## config.mk

```make
export PLATFORM = asap7
export DESIGN_NAME = mergesort_accel_flat
export DESIGN_NICKNAME = d
export VERILOG_FILES = /design/src/rtl/mergesort_accel_if.sv /design/src/rtl/mergesort_accel.sv /design/src/flat_wrapper.sv
export SDC_FILE = /design/constraint.sdc
export NUM_CORES = 1
export LEC_CHECK = 0
export BUFFER_PORTS_ARGS = -buffer_cell BUFx4_ASAP7_75t_R
export CAP_MARGIN = 20
export CORE_UTILIZATION = 30
export CORNER = WC
export CTS_BUF_LIST = BUFx16f_ASAP7_75t_R
export DETAILED_ROUTE_END_ITERATION = 8
export GPL_TIMING_DRIVEN = 0
export HOLD_SLACK_MARGIN = 12.0
export PLACE_DENSITY = 0.55
export SYNTH_ARGS = -nofsm -noshare
export SYNTH_HDL_FRONTEND = slang
export SYNTH_SLANG_ARGS = --single-unit
```

## constraint.sdc

```tcl
# times in ps, capacitances in fF
create_clock -name clock -period 1240 [get_ports clock]
set_input_delay 124 -clock clock [delete_from_list [all_inputs] [get_ports clock]]
set_output_delay 124 -clock clock [all_outputs]
set_load 1 [all_outputs]
```

## src/rtl/mergesort_accel_if.sv

```systemverilog
// Pipeline-side handshake and array access port for the mergesort accelerator.
// The pipeline drives through master; the accelerator uses slave.
interface mergesort_accel_if #(
  parameter int DATA_W = 32,
  parameter int ADDR_W = 3
);
  logic              start;
  logic              wr_en;
  logic [ADDR_W-1:0] wr_addr;
  logic [DATA_W-1:0] wr_data;
  logic [ADDR_W-1:0] rd_addr;
  logic [DATA_W-1:0] rd_data;
  logic              busy;
  logic              done;

  modport master (
    output start, wr_en, wr_addr, wr_data, rd_addr,
    input  rd_data, busy, done
  );

  modport slave (
    input  start, wr_en, wr_addr, wr_data, rd_addr,
    output rd_data, busy, done
  );
endinterface

```

## src/rtl/mergesort_accel.sv

```systemverilog
// Bottom-up stable ping-pong merge sort over two N-entry banks, one element per cycle.
// Define MERGESORT_SIGNED_EN to compare elements as two's-complement instead of unsigned.
module mergesort_accel #(
  parameter int N      = 8,
  parameter int DATA_W = 32,
  parameter int ADDR_W = $clog2(N)
) (
  input logic              clock,
  input logic              reset,
  mergesort_accel_if.slave bus
);

  // Run indices need to reach hi+width (up to 3N/2) without wrapping.
  localparam int IDX_W = ADDR_W + 2;

  typedef enum logic [1:0] {IDLE, MERGE, FINISH} state_t;

  state_t            state;
  logic              sel;
  logic              src;
  logic              busy_r;
  logic              done_r;
  logic [IDX_W-1:0]  width;
  logic [IDX_W-1:0]  i;
  logic [IDX_W-1:0]  j;
  logic [ADDR_W-1:0] k;

  logic [DATA_W-1:0] bank0 [N];
  logic [DATA_W-1:0] bank1 [N];

  function automatic logic le_fn(input logic [DATA_W-1:0] a, input logic [DATA_W-1:0] b);
`ifdef MERGESORT_SIGNED_EN
    logic signed [DATA_W-1:0] sa;
    logic signed [DATA_W-1:0] sb;
    sa = a;
    sb = b;
    return sa <= sb;
`else
    return a <= b;
`endif
  endfunction

  logic [IDX_W-1:0]  k_x, width2, lo, mid, hi;
  logic [DATA_W-1:0] elem_i, elem_j, pick;
  logic              take_left;

  always_comb begin
    k_x       = IDX_W'(k);
    width2    = width << 1;
    lo        = k_x & ~(width2 - IDX_W'(1));
    mid       = lo + width;
    hi        = lo + width2;
    elem_i    = src ? bank1[i[ADDR_W-1:0]] : bank0[i[ADDR_W-1:0]];
    elem_j    = src ? bank1[j[ADDR_W-1:0]] : bank0[j[ADDR_W-1:0]];
    // Ties favour the left run, which keeps the sort stable.
    take_left = (i < mid) && ((j >= hi) || le_fn(elem_i, elem_j));
    pick      = take_left ? elem_i : elem_j;
  end

  logic              we0, we1;
  logic [ADDR_W-1:0] w_idx;
  logic [DATA_W-1:0] w_val;

  always_comb begin
    we0   = 1'b0;
    we1   = 1'b0;
    w_idx = '0;
    w_val = '0;
    if (state == IDLE && bus.wr_en) begin
      we0   = ~sel;
      we1   = sel;
      w_idx = bus.wr_addr;
      w_val = bus.wr_data;
    end else if (state == MERGE) begin
      we0   = src;
      we1   = ~src;
      w_idx = k;
      w_val = pick;
    end
  end

  for (genvar g = 0; g < N; g++) begin : g_bank
    always_ff @(posedge clock or negedge reset) begin
      if (!reset) begin
        bank0[g] <= '0;
        bank1[g] <= '0;
      end else begin
        if (we0 && w_idx == ADDR_W'(g)) bank0[g] <= w_val;
        if (we1 && w_idx == ADDR_W'(g)) bank1[g] <= w_val;
      end
    end
  end

  always_ff @(posedge clock or negedge reset) begin
    if (!reset) begin
      state  <= IDLE;
      sel    <= 1'b0;
      src    <= 1'b0;
      busy_r <= 1'b0;
      done_r <= 1'b0;
      width  <= '0;
      i      <= '0;
      j      <= '0;
      k      <= '0;
    end else begin
      done_r <= 1'b0;
      case (state)
        IDLE: begin
          if (bus.start) begin
            state  <= MERGE;
            busy_r <= 1'b1;
            src    <= sel;
            width  <= IDX_W'(1);
            k      <= '0;
            i      <= '0;
            j      <= IDX_W'(1);
          end
        end
        MERGE: begin
          if (k == ADDR_W'(N - 1)) begin
            // Pass complete: destination becomes the next source.
            src   <= ~src;
            width <= width2;
            k     <= '0;
            i     <= '0;
            j     <= width2;
            if (width2 == IDX_W'(N)) state <= FINISH;
          end else if (k_x + IDX_W'(1) == hi) begin
            k <= k + ADDR_W'(1);
            i <= hi;
            j <= hi + width;
          end else begin
            k <= k + ADDR_W'(1);
            if (take_left) i <= i + IDX_W'(1);
            else           j <= j + IDX_W'(1);
          end
        end
        FINISH: begin
          sel    <= src;
          done_r <= 1'b1;
          busy_r <= 1'b0;
          state  <= IDLE;
        end
        default: state <= IDLE;
      endcase
    end
  end

  assign bus.busy    = busy_r;
  assign bus.done    = done_r;
  assign bus.rd_data = busy_r ? '0 : (sel ? bank1[bus.rd_addr] : bank0[bus.rd_addr]);

endmodule

```

## src/flat_wrapper.sv

```systemverilog
// flat-port wrapper written by rule: the top's interface ports become plain ports
module mergesort_accel_flat 
#(
  parameter int N      = 8,
  parameter int DATA_W = 32,
  parameter int ADDR_W = $clog2(N)
)
  (clock, reset, bus_start, bus_wr_en, bus_wr_addr, bus_wr_data, bus_rd_addr, bus_rd_data, bus_busy, bus_done);
  mergesort_accel_if #(.DATA_W(DATA_W), .ADDR_W(ADDR_W)) bus_i ();
  input logic clock;
  input logic reset;
  input wire logic [$bits(bus_i.start)-1:0] bus_start;
  input wire logic [$bits(bus_i.wr_en)-1:0] bus_wr_en;
  input wire logic [$bits(bus_i.wr_addr)-1:0] bus_wr_addr;
  input wire logic [$bits(bus_i.wr_data)-1:0] bus_wr_data;
  input wire logic [$bits(bus_i.rd_addr)-1:0] bus_rd_addr;
  output wire logic [$bits(bus_i.rd_data)-1:0] bus_rd_data;
  output wire logic [$bits(bus_i.busy)-1:0] bus_busy;
  output wire logic [$bits(bus_i.done)-1:0] bus_done;
  assign bus_i.start = bus_start;
  assign bus_i.wr_en = bus_wr_en;
  assign bus_i.wr_addr = bus_wr_addr;
  assign bus_i.wr_data = bus_wr_data;
  assign bus_i.rd_addr = bus_rd_addr;
  assign bus_rd_data = bus_i.rd_data;
  assign bus_busy = bus_i.busy;
  assign bus_done = bus_i.done;
  mergesort_accel #(.N(N), .DATA_W(DATA_W), .ADDR_W(ADDR_W)) u_core (.clock(clock), .reset(reset), .bus(bus_i));
endmodule
```

==> metrics.txt, run 1 <==
diode count 0; biggest area contributors in the synthesized netlist DFFASRHQNx1 33%, NAND2x1 11%, OA21x2 10%; placed instance count a little over 6,000; DRC violations left 0; CTS tree done; port bufs 74; xor/xnor share of the synthesized area less than 1%; Critical Path, Cell by Cell INVx1 -> AND2x2 -> BUFx2 -> BUFx2 -> AO21x1 -> OAI21x1 -> OA211x2 -> OR4x1 -> OR5x1 -> OR4x1 -> OAI21x1 -> BUFx6f -> BUFx2 -> AO221x1 -> AO32x1 -> BUFx3 -> OA21x2; run status complete, but fails checks; Worst VDD drop between 0.003 and 0.004 V; initial standard-cell utilization of the core 30.22%; violations in the final reports negative setup slack; post-synthesis cell type count 43; most frequent cell on the critical path BUFx2; Final Hold Fails 0; Worst Setup Slack, final -24.56 ps; Net Switching roughly 2.4 mW; most common cell in the netlist NAND2x1; Syn Area/Cell between 0.1 and 0.15 um^2; H-tree depth 2; die width ~48 um; worst slack at placement -102.6 ps; Root Buffer Master BUFx16f; fraction of the yosys area taken by sequential cells around a third; sequential group share of total power between 20 and 25%; total number of vias 63,110; Yosys reg bits 536; Final Setup Violations about 220; FP Rows 168; setup repair after global routing missed its margin no; Clock Path Buffers 3; number of nets with antenna violations after detailed routing 0; drt pass-1 iters 6; dominant synthesized flop cell DFFASRHQNx1; clock latency reported for the late side of the worst-skew pair 124 ps; internal power around 2.3 mW; clock period minus worst slack roughly 1300 ps; final design utilization about 33%; count of placed standard cells in the final layout, fillers left out slightly above 6,000; largest net degree at the start of global routing 83; critical path data arrival time 1346 ps; cell area after synthesis ~620 um^2; final clock skew 17.46 ps; global routing usage summed across all routing layers around 17%; worst min path class in2async; post-synthesis adder-cell area fraction 0.2964%; TritonCTS sink count between 500 and 600; layout cell share with drive strength beyond 1 about two fifths; share of the synthesized area in the top cell type about 33%; net count of the finished layout between 5,000 and 6,000; first-pass GRT wire length 41,900 um; num ports 76; normalized max-slew margin between 20% and 30%; dominant combinational cell family by area after synthesis compound AO/OA/AOI/OAI gates; warnings from Yosys 1; Simple-Gate Fraction of Synth Area between 20% and 30%; Routability Congestion between 0.7 and 0.8; proportion of power drawn by combinational gates between 70% and 80%; switching portion of total power between 50% and 60%; type of destination of the critical path flop; Detail Placement HPWL 26,130 um; leakage power total roughly 7000 nW; vias in the first global route about 47,000; Yosys top cell by area DFFASRHQNx1; post-route clock period utilization 102.0%; Worst Setup Start Kind flop; number of max-cap violations 0; CTS clk-pin slew, worst paths 22 ps; summed negative setup slack over all endpoints -1937 ps; share of synthesized registers carrying an async set or reset 100.0%; drt wl/cell about 5.5 um; clock share of power under 10%; post-detailed-routing wire length 33,500 um; critical-path cell with the highest stage delay DFFASRHQNx1; die area ~2300 um^2; buffers plus inverters on the worst setup path 6; largest stage delay on the critical path 144 ps; critical path required time about 1300 ps; core box area roughly 2100 um^2; TritonCTS buffer count 36; post-synthesis to final-layout area growth 9.808%; max-slew violation count 0; complex-gate fraction of the synthesized area 36.58%; critical path fanouts, max 10; gate count of the mapped netlist between 5,000 and 6,000; initial DRC count between 2,000 and 2,500; routed via count divided by cell count slightly above 10; family of cells with the greatest summed delay on the critical path buffers and inverters; type of the worst setup path reg2reg; most common library cells after synthesis 802 x NAND2x1, 625 x OA21x2, 573 x AO21x1; total global routing overflow 0; floorplan die height between 40 and 50 um; WHS around 27 ps; actual slew at the worst max-slew pin ~250 ps; power density over cell area between 6000 and 7000 nW/um^2; highest attainable clock frequency 790.8 MHz
==> stage by stage <==
| stage | total power [mW] | cell area (um^2) |
|---|---|---|
| after detailed placement | 4.176 | 671.2 |
| after CTS | 4.512 | 685.5 |
| final | 4.697 | 686.1 |
| after global routing | 4.701 | 686.1 |
| after global placement | 4.164 | 668.0 |
| after floorplan | 3.265 | 648.2 |
==> power by group through the flow <==
stage	registers [mW]	logic [mW]	clock network (mW)
after floorplan	0.855	2.41	0
after global placement	0.955	3.21	0
after detailed placement	0.945	3.23	0
after CTS	0.940	3.24	0.331
after global routing	0.958	3.40	0.344
final	0.962	3.40	0.333
==> logic make-up (layout without fill, tap and decap cells) <==
kind of cell,count (synthesis),count (layout)
XOR/XNOR,19,19
buffers and inverters,763,913
flip-flops,536,536
AO/OA/AOI/OAI,2115,2115
AND/OR/NAND/NOR,1574,1574
adder cells (fa/ha/maj),13,13
other,1,536
==> flip-flops by register name (all words and copies together) (netlist names) <==
signal	count
u_core.state	2
u_core.sel	1
u_core.j	5
u_core.k	3
u_core.i	5
u_core.bank1	256
u_core.width	5
u_core.bank0	256
u_core.bus.busy	1
u_core.bus.done	1
u_core.src	1
==> layout make-up <==
class | count | area (um^2)
buffer | 505 | 37.97
clock buffer | 37 | 11.87
clock inverter | 24 | 1.881
fill | 10040 | 1381
inverter | 256 | 11.21
multi-input combinational | 3721 | 372.7
sequential | 536 | 203.2
tap | 421 | 12.28
tie | 536 | 23.44
timing repair buffer | 91 | 11.58
==> final timing paths <==
path | slack (ps) | cells after the start | from | endpoint
hold / removal | 27 | 2 | reset | u_core.width[4]
hold reg to reg | 103 | 2 | u_core.bank0[48] | u_core.bank0[48]
max in group asynchronous | 830 | 5 | reset | u_core.bank1[17]
setup / recovery | -25 | 17 | u_core.i[1] | u_core.bank1[22]
setup reg to reg | -25 | 17 | u_core.i[1] | u_core.bank1[22]
min in group clock | 93 | 3 | bus_start | u_core.bus.busy
==> cell usage in the layout (no fill, tap or decap), types with 20 or more instances in the layout <==
| master | netlist | layout |
|---|---|---|
| BUFx16f | 0 | 37 |
| AOI22x1 | 67 | 67 |
| AO32x1 | 42 | 30 |
| OR4x1 | 26 | 26 |
| OAI21x1 | 95 | 95 |
| INVx1 | 256 | 257 |
| OA211x2 | 541 | 541 |
| AO22x1 | 57 | 57 |
| OA21x2 | 625 | 625 |
| TIEHIx1 | 1 | 536 |
| AND3x1 | 80 | 80 |
| BUFx4 | 3 | 76 |
| NAND2x1 | 802 | 802 |
| OR3x1 | 170 | 170 |
| AO221x1 | 38 | 38 |
| AOI211x1 | 22 | 22 |
| AO21x1 | 573 | 573 |
| BUFx2 | 455 | 450 |
| AOI21x1 | 20 | 20 |
| NOR2x1 | 45 | 44 |
| BUFx3 | 46 | 57 |
| AND2x2 | 355 | 355 |
| OR2x2 | 77 | 77 |
| DFFASRHQNx1 | 536 | 536 |
==> per-layer routing <==
layer	part of all wire (%)	wire, um	vias to the layer above	track usage [%]
M1	-	-	18470	-
M2	30	10110	34660	34.40
M3	42	14020	8013	30.07
M4	19	6468	1711	11.37
M5	7.7	2567	225	7.456
M6	0.82	274	35	0.2747
M7	0.18	59	-	0.1509
==> repair_timing <==
action                                  in CTS  in global routing
resized for setup                           10                 15
pin swaps                                    1                  2
hold buffers                                 1                  0
endpoints found under the hold margin       15                  0
setup buffers                                4                  5
endpoints found under the setup margin     453                276
Note: power is estimated with default switching activity, not from simulation.
==> inputs of run 2 (changes only) <==
- SETUP_SLACK_MARGIN: default -> 30.0
==> run 2 against run 1 <==
The run now ends clean; utilization up 0.057 points; cell count about the same; clock-buffer cell count unchanged; clock power about the same; first-iteration DRC count down 4.0%; non-clock buffer count up 6; die area unchanged; fmax up 2.9%; worst hold slack worse by 0.84 ps; setup slack better by 35 ps.
==> metrics.txt, run 2 (synthesis results as in run 1) <==
clock period minus worst slack 1229 ps (-35.32 ps); most used cells in the layout excluding fill and tap cells 802 x NAND2x1, 625 x OA21x2, 573 x AO21x1; normalized max-slew margin 24.08% (+1.3 points); clock latency reported for the late side of the worst-skew pair 123 ps (about the same); Final Setup Violations 0 (-100%); first-pass GRT wire length 41,940 um (+0.10%); Critical Path, Cell by Cell BUFx3 -> BUFx2 -> BUFx2 -> BUFx2 -> BUFx2 -> OA21x2 -> OAI21x1 -> OA211x2 -> OR3x1 -> OR4x1 -> OR3x1 -> AO21x1 -> BUFx3 -> BUFx2 -> AOI22x1 -> AO32x1 -> BUFx3 -> OA21x2; total number of vias 62,870 (-0.38%); FP Rows 168 (unchanged); Worst VDD drop 0.003028 V (-2.7%); M4 demand-to-capacity share in global routing 11.38% (+0.012 points); routed via count divided by cell count 10.25 (-0.48%); GRT M3 Usage 30.07% (about the same); leading cell type in the layout, fill and taps excluded NAND2x1; TritonCTS buffer count 36 (unchanged); drt pass-1 iters 6 (unchanged); CTS tree done; number of nets with antenna violations after detailed routing 0 (unchanged); CTS clk-pin slew, worst paths 22 ps (about the same); buffers plus inverters on the worst setup path 8 (+2); floorplan die height 47.64 um (unchanged); critical path fanouts, max 10 (unchanged); number of max-cap violations 0 (unchanged); largest stage delay on the critical path 108 ps (-36 ps); critical-path cell with the highest stage delay BUFx2; fraction of M2 tracks used by global routing 34.46% (+0.059 points); Fill cells 10,050 (+0.040%); final cell area excluding filler cells 687.3 um^2 (+0.17%); Clock Path Buffers 3 (unchanged); Routability Congestion 0.7883 (unchanged); Final Hold Fails 0 (unchanged); final clock skew 15.57 ps (-1.890 ps); Root Buffer Master BUFx16f; power density over cell area 6887 nW/um^2 (+0.59%); die width 47.64 um (unchanged); actual slew at the worst max-slew pin 242.9 ps (-4.135 ps); post-detailed-routing wire length 33,550 um (+0.15%); initial standard-cell utilization of the core 30.22% (unchanged); post-route clock period utilization 99.13% (-2.8 points); worst slack at placement -102.6 ps (unchanged); Worst Setup Start Kind flop; TritonCTS sink count 536 (unchanged); cell area after placement 671.2 um^2 (unchanged); Detail Placement HPWL 26,130 um (unchanged); worst min path class in2async; net count of the finished layout 5,733 (+0.10%); global routing usage summed across all routing layers 16.82% (about the same); largest registers u_core.bank0: 256 flops, u_core.bank1: 256 flops; DRC violations left 0 (unchanged); port bufs 74 (unchanged); type of destination of the critical path flop; num ports 76 (unchanged); family of cells with the greatest summed delay on the critical path buffers and inverters; type of the worst setup path reg2reg; critical path required time 1320 ps (about the same); post-synthesis to final-layout area growth 9.997%; grt peak-use layer M2; diode count 0 (unchanged); critical path data arrival time 1309 ps (-36 ps); core box area 2067 um^2 (unchanged); max-slew violation count 0 (unchanged); summed negative setup slack over all endpoints 0 ps (+1937 ps); drt wl/cell 5.471 um (about the same); total global routing overflow 0 (unchanged); initial DRC count 2,234 (-4.0%); layout cell share with drive strength beyond 1 40.97% (+0.27 points); most frequent cell on the critical path BUFx2; Worst Setup Slack, final 10.77 ps (+35.32 ps); die area 2269 um^2 (unchanged); run status complete, no violations; highest attainable clock frequency 813.5 MHz (+2.9%); vias in the first global route 47,210 (-0.091%); setup repair after global routing missed its margin no; H-tree depth 2 (unchanged); leakage power total 6990 nW (+0.33%); largest net degree at the start of global routing 83 (unchanged)
==> run 2: timing repair <==
action,4_1_cts,5_1_grt
resized for setup,22,41
hold buffers,1,0
pin swaps,3,3
cloned,0,0
hold endpoints to repair,15,0
setup endpoints to repair,521,310
setup buffers,5,8
==> run 2: final timing paths <==
check                            startpoint                to  slack, ps  cells after the start
max                             u_core.j[2]  u_core.bank1[58]         11                     18
min                                   reset   u_core.width[4]         26                      2
max reg2reg                     u_core.j[2]  u_core.bank1[58]         11                     18
min reg2reg                u_core.bank0[48]  u_core.bank0[48]        103                      2
max in group asynchronous             reset  u_core.bank1[82]        816                      5
min in group clock                bus_start   u_core.bus.busy         90                      3
==> run 2: layout make-up <==
class	instances	area, um^2	share of cell area (%)
flip-flops and latches	536	203.2	29.56
clock inverters	24	1.881	0.2737
repair buffers	95	11.94	1.737
tie cells	536	23.44	3.411
inverters	256	11.21	1.631
well taps	421	12.28	1.786
multi-input cells	3721	372.9	54.25
plain buffers	507	38.61	5.618
clock buffers	37	11.87	1.727
==> run 2: power by group <==
group | total [mW] | internal (mW) | switching [mW]
clock network | 0.333 | 0.167 | 0.166
logic | 3.44 | 1.43 | 2.01
registers | 0.960 | 0.688 | 0.270
==> run 2: routing by layer <==
layer	share of wire, %	wire length, um
M2	30	10130
M3	42	14030
M4	19	6524
M5	7.6	2566
M6	0.77	257
M7	0.15	50
==> run 2: per-stage QoR <==
stage / hold WS, ps / power, mW / util [%] / cells
final: 26.44 / 4.733 / 33.24 / 6133
after global routing: 24.85 / 4.733 / 33.24 / 6133
after CTS: 21.53 / 4.525 / 33.18 / 6125
after detailed placement: 102.4 / 4.176 / 32.47 / 6058
after global placement: 102.9 / 4.164 / 32.31 / 6051
after floorplan: 95.75 / 3.265 / - / 5556
==> inputs of run 3 (changes only) <==
- BUFFER_PORTS_ARGS: -buffer_cell BUFx4_ASAP7_75t_R -> -buffer_cell BUFx3_ASAP7_75t_R
==> run 3 against run 2 <==
Cell area shrank 0.11%; first-iteration DRC count shrank 0.22%; die area is the same; setup slack lost 5.9 ps; worst hold slack gained 3.6 ps; clock-buffer cell count is the same; critical path type unchanged; largest power group unchanged.
==> metrics.txt, run 3 (synthesis results as in run 1) <==
run status complete, no violations; normalized max-slew margin 21.18% (-2.9 points); routed via count divided by cell count 10.25 (about the same); final clock skew 16.42 ps (+0.8418 ps); port bufs 74 (unchanged); die width 47.64 um (unchanged); grt peak-use layer M2; Final Setup Violations 0 (unchanged); GRT M3 Usage 29.93% (-0.14 points); placed instance count 6,058 (unchanged); drt wl/cell 5.468 um (about the same); largest registers u_core.bank0: 256 flops, u_core.bank1: 256 flops; net count of the finished layout 5,731 (-0.035%); total global routing overflow 0 (unchanged); global routing usage summed across all routing layers 16.84% (about the same); num ports 76 (unchanged); clock latency reported for the late side of the worst-skew pair 123 ps (about the same); FP Rows 168 (unchanged); Root Buffer Master BUFx16f; setup repair after global routing missed its margin no; worst min path class in2async; number of nets with antenna violations after detailed routing 0 (unchanged); CTS clk-pin slew, worst paths 21 ps (about the same); H-tree depth 2 (unchanged); fraction of M2 tracks used by global routing 34.45% (about the same); critical path data arrival time 1317 ps (+7 ps); Final Hold Fails 0 (unchanged); type of the worst setup path reg2reg; die area 2269 um^2 (unchanged); type of destination of the critical path flop; initial DRC count 2,229 (-0.22%); clock period minus worst slack 1235 ps (+5.877 ps); summed negative setup slack over all endpoints 0 ps (unchanged); floorplan die height 47.64 um (unchanged); critical path fanouts, max 10 (unchanged); largest net degree at the start of global routing 86 (+3.6%); total number of vias 62,880 (+0.022%); actual slew at the worst max-slew pin 252.2 ps (+9.283 ps); TritonCTS buffer count 35 (-2.8%); CTS tree done; Clock Path Buffers 3 (unchanged); Critical Path, Cell by Cell INVx1 -> AND2x2 -> BUFx2 -> BUFx2 -> AO21x1 -> OAI21x1 -> OA211x2 -> OR4x1 -> OR5x1 -> OR4x1 -> OAI21x1 -> BUFx6f -> BUFx2 -> AO221x1 -> AO32x1 -> BUFx3 -> OA21x2; post-detailed-routing wire length 33,540 um (about the same); routed length on M2 10,220 um (+0.97%); number of max-cap violations 0 (unchanged); leakage power total 6958 nW (-0.47%); leading cell type in the layout, fill and taps excluded NAND2x1; max-slew violation count 0 (unchanged); post-synthesis to final-layout area growth 9.878%; Routability Congestion 0.7830 (-0.67%); largest stage delay on the critical path 118 ps (+9 ps); layout cell share with drive strength beyond 1 40.86% (-0.11 points); most used cells in the layout excluding fill and tap cells 802 x NAND2x1, 625 x OA21x2, 573 x AO21x1; TritonCTS sink count 536 (unchanged); vias in the first global route 47,310 (+0.22%); diode count 0 (unchanged); count of placed standard cells in the final layout, fillers left out 6,133 (unchanged); M3 WL post-DR 13,950 um (-0.53%); Worst VDD drop 0.002509 V (-17%); most frequent cell on the critical path BUFx2; critical-path cell with the highest stage delay DFFASRHQNx1; routed wire length on M4 6468 um (-0.86%); M4 demand-to-capacity share in global routing 11.46% (+0.077 points); DRC violations left 0 (unchanged); Detail Placement HPWL 26,110 um (about the same); core box area 2067 um^2 (unchanged); initial standard-cell utilization of the core 30.22% (unchanged); critical path required time 1322 ps (about the same); power density over cell area 6879 nW/um^2 (-0.11%); first-pass GRT wire length 41,950 um (about the same); drt pass-1 iters 7 (+1); post-route clock period utilization 99.61% (+0.47 points); Worst Setup Start Kind flop; highest attainable clock frequency 809.6 MHz (-0.48%)
==> run 3: path summary, 6_finish.rpt <==
check,endpoint,from,slack [ps],cells after the start
max reg2reg,u_core.bank1[55],u_core.i[2],5,17
max in group asynchronous,u_core.bank1[59],reset,863,5
min in group clock,u_core.bus.busy,bus_start,76,3
max,u_core.bank1[55],u_core.i[2],5,17
min,u_core.width[1],reset,30,2
min reg2reg,u_core.bank0[60],u_core.bank0[60],103,2
==> run 3: where the power goes <==
part	switching [mW]	total (mW)	internal, mW
combinational	2.00	3.43	1.42
sequential	0.272	0.961	0.688
clock	0.166	0.334	0.168
total	2.44	4.72	2.28
==> run 3: worst max-delay path: cells and delay by family (launching register included) <==
family	cells	cell delay [ps]
DFF	1	118
AOI/OAI and AO/OA	7	357
and+or+nand+nor	4	311
buffers and inverters	6	378
==> run 3: stage by stage <==
stage	util, %	setup slack (ps)	hold slack (ps)	total power, mW	area, um^2
after global routing	33.21	30.76	27.99	4.727	686.5
after detailed placement	32.42	-99.10	103.1	4.174	670.2
after global placement	32.26	-211.0	102.9	4.164	667.0
after floorplan	-	286.9	95.75	3.265	648.2
final	33.21	4.892	30.03	4.723	686.5
after CTS	33.16	30.74	23.43	4.526	685.6
==> run 3: metal layers <==
metal,share of wire [%],vias up
M7,0.021,-
M4,19,1639
M3,42,7951
M2,30,34600
M5,7.8,213
M6,0.81,6
M1,-,18480
==> run 3: final cells by class <==
cell class	instances	area (um^2)
buffer	507	38.55
clock buffer	37	11.87
clock inverter	25	2.449
fill	9994	1381
inverter	256	11.21
multi-input combinational	3721	372.8
sequential	536	203.2
tap	421	12.28
tie	536	23.44
timing repair buffer	94	10.75
==> run 3: timing repair <==
item	in CTS	in global routing
endpoints found under the setup margin	521	302
hold buffers	1	0
gates resized for setup	23	32
setup buffers	7	5
endpoints found under the hold margin	16	0
pin swaps	2	2
